$ cat src/rtl/instr_encode_loader_pkg.sv
// Shared encoding for the instruction encoder/decoder pair: field widths, field
// positions, opcode constants and the opcode -> format-class map.
package instr_encode_loader_pkg;

   localparam int INSTRUCTION_WIDTH = 33;
   localparam int WIDTH_OPCODE      = 5;
   localparam int REGFILE_ADDR_BITS = 4;
   localparam int IMMEDIATE_WIDTH   = 16;
   localparam int IMEM_ADDR_BITS    = 8;

   localparam int OPCODE_LSB = 28;
   localparam int DEST_LSB   = 24;
   localparam int SRC1_LSB   = 20;
   localparam int SRC2_LSB   = 16;
   localparam int IMM_LSB    = 0;

   localparam logic [WIDTH_OPCODE-1:0] INSTR_NOP  = 5'h00;
   localparam logic [WIDTH_OPCODE-1:0] INSTR_MOVE = 5'h01;
   localparam logic [WIDTH_OPCODE-1:0] INSTR_LI   = 5'h02;
   localparam logic [WIDTH_OPCODE-1:0] INSTR_LR   = 5'h03;
   localparam logic [WIDTH_OPCODE-1:0] INSTR_SR   = 5'h04;
   localparam logic [WIDTH_OPCODE-1:0] INSTR_ADD  = 5'h05;
   localparam logic [WIDTH_OPCODE-1:0] INSTR_ADDI = 5'h06;
   localparam logic [WIDTH_OPCODE-1:0] INSTR_SUB  = 5'h07;
   localparam logic [WIDTH_OPCODE-1:0] INSTR_AND  = 5'h08;
   localparam logic [WIDTH_OPCODE-1:0] INSTR_OR   = 5'h09;
   localparam logic [WIDTH_OPCODE-1:0] INSTR_NOT  = 5'h0A;
   localparam logic [WIDTH_OPCODE-1:0] INSTR_SHL  = 5'h0B;
   localparam logic [WIDTH_OPCODE-1:0] INSTR_SHR  = 5'h0C;
   localparam logic [WIDTH_OPCODE-1:0] INSTR_BE   = 5'h0D;
   localparam logic [WIDTH_OPCODE-1:0] INSTR_BNE  = 5'h0E;
   localparam logic [WIDTH_OPCODE-1:0] INSTR_CMP  = 5'h0F;

   typedef enum logic [2:0] {
      FMT_NOP, FMT_R3, FMT_RI, FMT_LI, FMT_R2, FMT_CMP, FMT_ILLEGAL
   } fmt_t;

   typedef enum logic [1:0] {ST_IDLE, ST_LOAD, ST_FULL} load_state_t;

   function automatic fmt_t fmt_of(input logic [WIDTH_OPCODE-1:0] op);
      fmt_t f;
      case (op)
         INSTR_NOP:                                   f = FMT_NOP;
         INSTR_ADD, INSTR_SUB, INSTR_AND, INSTR_OR:   f = FMT_R3;
         INSTR_LR, INSTR_SR, INSTR_ADDI, INSTR_SHL,
         INSTR_SHR, INSTR_BE, INSTR_BNE:              f = FMT_RI;
         INSTR_LI:                                    f = FMT_LI;
         INSTR_MOVE, INSTR_NOT:                       f = FMT_R2;
         INSTR_CMP:                                   f = FMT_CMP;
         default:                                     f = FMT_ILLEGAL;
      endcase
      return f;
   endfunction

endpackage

$ cat src/rtl/instr_encode_loader_pack.sv
// Combinational packer: classifies the opcode and places only the fields that
// its format uses into the machine word; everything else is forced to zero.
module instr_pack
   import instr_encode_loader_pkg::*;
(
   input  logic [WIDTH_OPCODE-1:0]      opcode,
   input  logic [REGFILE_ADDR_BITS-1:0] dest,
   input  logic [REGFILE_ADDR_BITS-1:0] src1,
   input  logic [REGFILE_ADDR_BITS-1:0] src2,
   input  logic [IMMEDIATE_WIDTH-1:0]   imm,
   output logic [INSTRUCTION_WIDTH-1:0] word,
   output logic                         legal
);

   fmt_t fmt;
   logic use_dest, use_src1, use_src2, use_imm;

   always_comb begin
      fmt      = fmt_of(opcode);
      use_dest = 1'b0;
      use_src1 = 1'b0;
      use_src2 = 1'b0;
      use_imm  = 1'b0;
      case (fmt)
         FMT_R3:  begin use_dest = 1'b1; use_src1 = 1'b1; use_src2 = 1'b1; end
         FMT_RI:  begin use_dest = 1'b1; use_src1 = 1'b1; use_imm  = 1'b1; end
         FMT_LI:  begin use_dest = 1'b1; use_imm  = 1'b1; end
         FMT_R2:  begin use_dest = 1'b1; use_src1 = 1'b1; end
         FMT_CMP: begin use_src1 = 1'b1; use_src2 = 1'b1; end
         default: ;
      endcase

      word = '0;
      word[OPCODE_LSB +: WIDTH_OPCODE] = opcode;
      if (use_dest) word[DEST_LSB +: REGFILE_ADDR_BITS] = dest;
      if (use_src1) word[SRC1_LSB +: REGFILE_ADDR_BITS] = src1;
      if (use_src2) word[SRC2_LSB +: REGFILE_ADDR_BITS] = src2;
      if (use_imm)  word[IMM_LSB  +: IMMEDIATE_WIDTH]   = imm;
      legal = (fmt != FMT_ILLEGAL);
   end

endmodule

$ cat src/rtl/instr_encode_loader.sv
// Program loader: accepts instruction fields, packs them and writes them to
// consecutive instruction-memory addresses. INSTR_LOADER_CHECKSUM_EN adds a running XOR output.
module instr_encode_loader
   import instr_encode_loader_pkg::*;
(
   input  logic                         clk,
   input  logic                         rst_n,
   input  logic                         start,
   input  logic [IMEM_ADDR_BITS-1:0]    base_addr,
   input  logic                         finish,
   input  logic                         in_valid,
   output logic                         in_ready,
   input  logic [WIDTH_OPCODE-1:0]      in_opcode,
   input  logic [REGFILE_ADDR_BITS-1:0] in_dest,
   input  logic [REGFILE_ADDR_BITS-1:0] in_src1,
   input  logic [REGFILE_ADDR_BITS-1:0] in_src2,
   input  logic [IMMEDIATE_WIDTH-1:0]   in_imm,
   output logic                         mem_we,
   output logic [IMEM_ADDR_BITS-1:0]    mem_addr,
   output logic [INSTRUCTION_WIDTH-1:0] mem_wdata,
   output logic [IMEM_ADDR_BITS:0]      word_count,
   output logic                         busy,
   output logic                         full,
   output logic                         err_illegal
`ifdef INSTR_LOADER_CHECKSUM_EN
   ,
   output logic [INSTRUCTION_WIDTH-1:0] checksum
`endif
);

   localparam logic [IMEM_ADDR_BITS-1:0] TOP_ADDR  = '1;
   localparam logic [IMEM_ADDR_BITS:0]   COUNT_ONE = {{IMEM_ADDR_BITS{1'b0}}, 1'b1};

   load_state_t                  state_reg, state_next;
   logic [IMEM_ADDR_BITS-1:0]    addr_reg, mem_addr_reg, wr_addr;
   logic [IMEM_ADDR_BITS:0]      count_reg;
   logic                         mem_we_reg, full_reg, err_reg;
   logic [INSTRUCTION_WIDTH-1:0] mem_wdata_reg, pack_word;
   logic                         pack_legal, top_pending, xfer;

   instr_pack u_pack (
      .opcode (in_opcode),
      .dest   (in_dest),
      .src1   (in_src1),
      .src2   (in_src2),
      .imm    (in_imm),
      .word   (pack_word),
      .legal  (pack_legal)
   );

   // A write to the top address in flight means the next word has nowhere to go.
   assign top_pending = mem_we_reg && (mem_addr_reg == TOP_ADDR);
   // Restart also blocks acceptance so a word can never land at a stale address.
   assign in_ready    = (state_reg == ST_LOAD) && !finish && !start && !top_pending;
   assign xfer        = in_valid && in_ready;
   // addr_reg only catches up at the end of the write cycle, so look ahead past it.
   assign wr_addr     = mem_we_reg ? mem_addr_reg + 1'b1 : addr_reg;

   always_comb begin
      state_next = state_reg;
      case (state_reg)
         ST_IDLE: if (start) state_next = ST_LOAD;
         ST_LOAD: begin
            if (start)            state_next = ST_LOAD;
            else if (finish)      state_next = ST_IDLE;
            else if (top_pending) state_next = ST_FULL;
         end
         ST_FULL: begin
            if (start)       state_next = ST_LOAD;
            else if (finish) state_next = ST_IDLE;
         end
         default: state_next = ST_IDLE;
      endcase
   end

   always_ff @(posedge clk or negedge rst_n) begin
      if (!rst_n) state_reg <= ST_IDLE;
      else        state_reg <= state_next;
   end

   always_ff @(posedge clk or negedge rst_n) begin
      if (!rst_n) begin
         mem_we_reg    <= 1'b0;
         mem_addr_reg  <= '0;
         mem_wdata_reg <= '0;
         addr_reg      <= '0;
         count_reg     <= '0;
         full_reg      <= 1'b0;
         err_reg       <= 1'b0;
      end else begin
         mem_we_reg <= xfer && pack_legal;
         if (xfer && pack_legal) begin
            mem_addr_reg  <= wr_addr;
            mem_wdata_reg <= pack_word;
         end
         if (start) begin
            addr_reg  <= base_addr;
            count_reg <= '0;
            full_reg  <= 1'b0;
            err_reg   <= 1'b0;
         end else begin
            if (mem_we_reg) begin
               count_reg <= count_reg + COUNT_ONE;
               if (top_pending) full_reg <= 1'b1;
               else             addr_reg <= mem_addr_reg + 1'b1;
            end
            if (xfer && !pack_legal) err_reg <= 1'b1;
         end
      end
   end

`ifdef INSTR_LOADER_CHECKSUM_EN
   logic [INSTRUCTION_WIDTH-1:0] checksum_reg;

   always_ff @(posedge clk or negedge rst_n) begin
      if (!rst_n)          checksum_reg <= '0;
      else if (start)      checksum_reg <= '0;
      else if (mem_we_reg) checksum_reg <= checksum_reg ^ mem_wdata_reg;
   end

   assign checksum = checksum_reg;
`endif

   assign mem_we      = mem_we_reg;
   assign mem_addr    = mem_addr_reg;
   assign mem_wdata   = mem_wdata_reg;
   assign word_count  = count_reg;
   assign busy        = (state_reg == ST_LOAD);
   assign full        = full_reg;
   assign err_illegal = err_reg;

endmodule

$ cat config.mk
export PLATFORM = asap7
export DESIGN_NAME = instr_encode_loader
export DESIGN_NICKNAME = d
export VERILOG_FILES = /design/src/rtl/instr_encode_loader_pkg.sv /design/src/rtl/instr_encode_loader_pack.sv /design/src/rtl/instr_encode_loader.sv
export SDC_FILE = /design/constraint.sdc
export NUM_CORES = 1
export LEC_CHECK = 0
export BUFFER_PORTS_ARGS = -buffer_cell BUFx2_ASAP7_75t_R
export CORE_MARGIN = 1
export CORE_UTILIZATION = 38
export CORNER = TC
export DETAILED_ROUTE_END_ITERATION = 8
export PLACE_DENSITY = 0.7
export SETUP_SLACK_MARGIN = 5.0
export SLEW_MARGIN = 20
export SYNTH_ARGS = -nofsm -noshare
export SYNTH_HDL_FRONTEND = slang
export SYNTH_SLANG_ARGS = --single-unit
$ cat constraint.sdc
# times in ps, capacitances in fF
create_clock -name clk -period 780 [get_ports clk]
set_input_delay 78 -clock clk [delete_from_list [all_inputs] [get_ports clk]]
set_output_delay 78 -clock clk [all_outputs]
set_load 2 [all_outputs]
* Word-level counts from Yosys, hierarchy flattened
Memory sizes are Yosys's and may differ from the RTL's.
Index checks and enable logic that the tools add are counted.
** Storage, ports and cells
- ROM bits :: 48
- Input port bits :: 46
- Logic and storage cells :: 73
- Memories :: 1
- Register bits after elaboration :: 63
- Output and inout bits :: 55
** Cells by class
- Reductions and logical operators :: 22
- Multiplexer cells :: 27
- Add/sub/neg operators :: 2
- Equality and inequality tests :: 13
** Memory list
- (name not given) :: words 16, width 3, rd ports 1, clocked after memory_dff 0, write ports 0, line instr_encode_loader_pkg.sv:42 : case (op)
** Operators by type and width (number)
- 2-to-1 mux 8 bit :: 4
- 2-to-1 mux 9 bit :: 2
- 2-to-1 mux 16 bit :: 1
- 2-to-1 mux 2 bit :: 6
- 2-to-1 mux 4 bit :: 3
- adder 9 x 1 -> 9 bit, second input constant :: 1
- 2-to-1 mux 1 bit :: 9
- adder 8 x 1 -> 8 bit, second input constant :: 1
- == test 8 bit, second input constant :: 1
- OR reduction 4 bit :: 2
- logical AND 1 bit :: 7
- == test 3 x 2 -> 1 bit, second input constant :: 2
- == test 3 bit, second input constant :: 2
- inequality test 3 bit, second input constant :: 2
- one-hot mux 2 bit (3 select lines) :: 1
- nonzero test 2 bit :: 3
- logical NOT 1 bit :: 4
- inequality test 2 bit, second input constant :: 2
- inequality test 4 x 3 -> 1 bit, second input constant :: 1
- AND reduction 2 bit :: 2
- OR reduction 2 bit :: 2
- == test 3 x 1 -> 1 bit, second input constant :: 1
- 2-to-1 mux 3 bit :: 1
- AND reduction 3 bit :: 1
- other kinds (3) :: 3

* Logic depth before layout (Yosys ltp)
- Depth after elaboration :: 8
- Depth in mapped cells :: 7
- Depth with buffers taken out :: 4

* Cells and area by module
Synthesis repeated with hierarchy kept, for this count alone.
** Second synthesis, totals
- Cell total of the unflattened synthesis :: 395
- Area total of the unflattened synthesis :: 53.450 µm²
** By module, submodules not included
- instr_encode_loader :: sequential area each 23.882 µm², area each 46.525 µm², cells each 324, instances 1
- instr_pack :: sequential area each 0.000 µm², area each 6.926 µm², cells each 71, instances 1

* Worst setup path after synthesis
No wires, ideal clock.
- Path kind :: register -> output
- Start point :: register mem_addr_reg[0] (netlist: mem_addr[0])
- End point :: output port in_ready
- Buffers on the path :: 2
- Arrival time :: 219.5 ps
- Path slack :: 482.5 ps
- Data required time :: 702.0 ps
- Cell stages (with the launch flop) :: 6
- Cell sequence :: DFFASRHQNx1 -> BUFx6f -> OR4x2 -> OR3x1 -> BUFx6f -> AND3x1
** On the way
- Cells in the longest elaborated chain, start to end :: 4
** Ends and longest elaborated chain
- start: declaration :: line instr_encode_loader.sv:35 : logic [IMEM_ADDR_BITS-1:0] addr_reg, mem_addr_reg, wr_addr;
- start signal: assignment :: line instr_encode_loader.sv:93 : mem_addr_reg <= wr_addr;
- == test 8 bit :: line instr_encode_loader.sv:52 : assign top_pending = mem_we_reg && (mem_addr_reg == TOP_ADDR);
- logical AND 1 bit :: line instr_encode_loader.sv:52
- logical NOT 1 bit :: line instr_encode_loader.sv:54 : assign in_ready = (state_reg == ST_LOAD) && !finish && !start && !top_pending;
- logical AND 1 bit :: line instr_encode_loader.sv:54
- end: declaration :: line instr_encode_loader.sv:12 : output logic in_ready,
No other way between the ends.

* Final worst setup path
Same ends and word-level chain as after synthesis.

==> results.toml <==
[run_status]
status = "finished, final reports clean"

[global_route]
grt_use_total = 0.0789
grt_max_degree = 64
grt_overflow = 0
grt_pass1_vias = 3715
grt_pass1_wl_mm = 1.80

[drt]
viasPerCell = 6.66
vias = 3970
final_antenna_net_count = 0
firstDrtPassIters = 4
wirelength_mm = 1.15
drtIter0Drc = 131
wl_per_cell_um = 1.92
remaining_drc_errors = 0
wl_m4_um = 106
m3_length_um = 548
wl_m2_um = 411

[yosys]
ys_warn_count = 1
synth_top_area_frac = 0.476
async_flop_share = 1.00
ys_top_cells_by_area = "DFFASRHQNx1 48%, OA21x2 6.3%, AO21x1 6.3%, INVx1 6.3%, OA211x2 6.0%"
ys_seq_area_frac = 0.476
ys_top_cells_by_count = "72 x INVx1, 63 x DFFASRHQNx1, 36 x AO21x1"
synth_cells = 357
synthFlopType = "DFFASRHQNx1"
syn_avg_cell_area_um2 = 0.141
netlist_area_um2 = 50.2
synth_seq_cells = 63
ys_types = 33
synth.most_common_cell = "INVx1"
synth_top_area_cell = "DFFASRHQNx1"

[setup_path]
start_kind = "flip-flop"
cp_cell_sequence = "OR4x2 > OR3x1 > BUFx3 > AND3x1 > BUFx2"
setup.worst_path.end_class = "output port"
crit_fanout = 44
path_class = "flip-flop to output port"
crit_buf_inv = 2
arrival_ps = 368
max_stage_delay_ps = 93
required_ps = 702
critPathTopFamily = "simple AND/OR/NAND/NOR gates"
cp_slowest_cell = "DFFASRHQNx1"

[cts]
cts_buffers = 9
cts_tree = "done"
htree_levels = 3
clk_path_buf_depth = 2
ctsResizeCount = 0
clock-sinks = 63
cts-root-buf = "BUFx4"
clkTransAtPathRegs_ps = 21
cts_setup_buffers = 0
cts_hold_buf = 0
clk-insertion-delay-late_ps = 62

[floorplanning]
start_util = 0.387
core.rowCount = 42
die_y_um = 13.5
die_area_um2 = 182
core_area_um2 = 130
pin_count = 101
die_w_um = 13.5

[power_and_ir_drop]
p_sw_frac = 0.338
p_seq_frac = 0.398
p_sw_uw = 94.2
vdd_drop_max_mv = 1.14
combinationalPowerShare = 0.338
intPower_uw = 184
p_leak_nw = 42.2
p_per_area_mw_per_mm2 = 4480
pwr-share-clk = 0.264

[timing]
finalSetupTns_ps = 0
timing.final.crit_share = 0.571
fin_crit_ps = 446
setup_violations = 0
rsz0062_at_grt = "no"
worstMarginPinSlew_ps = 194
finalHoldViolCount = 0
slew_headroom = 0.394
fin_skew_ps = 3.82
postLayoutSetupSlackWorst_ps = 334
fmax_mhz = 2240
slew_violations = 0

[place]
pre_cts_ws_ps = 357
dpl_cell_area_um2 = 60.4
port_buffers = 100
dp_hpwl_um = 827
gp_congestion = 0.544

[finish]
largest_reg_flops = 33
drive_gt1_frac = 0.402
design_area_um2 = 62.2
syn2layout_area_growth_pct = 24.0
fin_nets = 553
nFillCells = 691
insertedDiodeCount = 0

[flow_run]
drv_cap = 0

[worst_hold_path]
hold_path_class = "input pin to flip-flop"
power groups by stage:
stage	Sequential [mW]	Combinational, mW	Clock [mW]
after floorplan	0.109	0.0684	0
after global placement	0.113	0.0935	0
after detailed placement	0.113	0.0942	0
after CTS	0.111	0.0946	0.0743
after global routing	0.112	0.0988	0.0779
final	0.111	0.0940	0.0737
cell type report:
class	instances	area [um2]	area share
flip-flops and latches	63	23.9	0.384
multi-input cells	195	20.6	0.331
repair buffers	103	7.55	0.121
inverters	72	3.15	0.0506
tie cells	63	2.76	0.0443
well taps	84	2.45	0.0394
clock buffers	12	1.50	0.0241
clock inverters	4	0.306	0.00492
through the flow:
stage,power [mW],std cells,utilization,hold slack (ps)
3_5_place_dp,0.207,580,0.465,59.5
3_3_place_gp,0.206,580,0.465,59.5
6_report,0.279,596,0.479,33.4
5_1_grt,0.289,596,0.479,29.4
4_1_cts,0.280,596,0.479,31.5
2_1_floorplan,0.178,419,-,56.5
routing by layer:
metal / part of all wire / GRT usage
M2: 0.36 / 0.172
M3: 0.48 / 0.150
M4: 0.093 / 0.0238
M5: 0.068 / 0.0436
M6: 0 / 0
M7: 0 / 0
cell usage in the layout (no fill, tap or decap), drive strengths merged, types with 3 or more instances in the layout:
| cell | n |
|---|---|
| BUF | 115 |
| AOI21 | 4 |
| OA211 | 26 |
| DFFASRHQN | 63 |
| OAI21 | 5 |
| OAI22 | 5 |
| AND4 | 9 |
| OA21 | 31 |
| AO21 | 39 |
| OR4 | 6 |
| TIEHI | 63 |
| AND3 | 14 |
| NOR2 | 3 |
| OR5 | 3 |
| XNOR2 | 6 |
| NAND2 | 8 |
| INV | 76 |
| AO222 | 3 |
| OR3 | 9 |
| AND2 | 11 |
final timing paths:
kind	start	slack [ps]	cells past startpoint	end
worst max-delay path	mem_addr[0]	334	5	in_ready
worst min-delay path	base_addr[6]	33	2	addr_reg[6]
worst max register to register	mem_addr[0]	351	5	mem_wdata[3]
worst min register to register	full	59	1	full
max in group asynchronous	rst_n	676	2	mem_wdata[6]
min in group asynchronous	rst_n	58	2	word_count[3]
worst register-to-register path, stage delays in order, from the launching register on:
cell and delay (ps):
DFFASRHQNx1 93, OR4x2 69, OR3x1 34, BUFx3 43, NAND2x2 115, OA21x2 58
logic make-up after synthesis:
group	count (synthesis)	synth area share
DFF	63	0.476
AOI/OAI and AO/OA	120	0.260
xor gates and xnor gates	8	0.0256
other	1	0.000872
buffers and inverters	98	0.112
and+or+nand+nor	67	0.126
(Power assumes the default switching activity.)
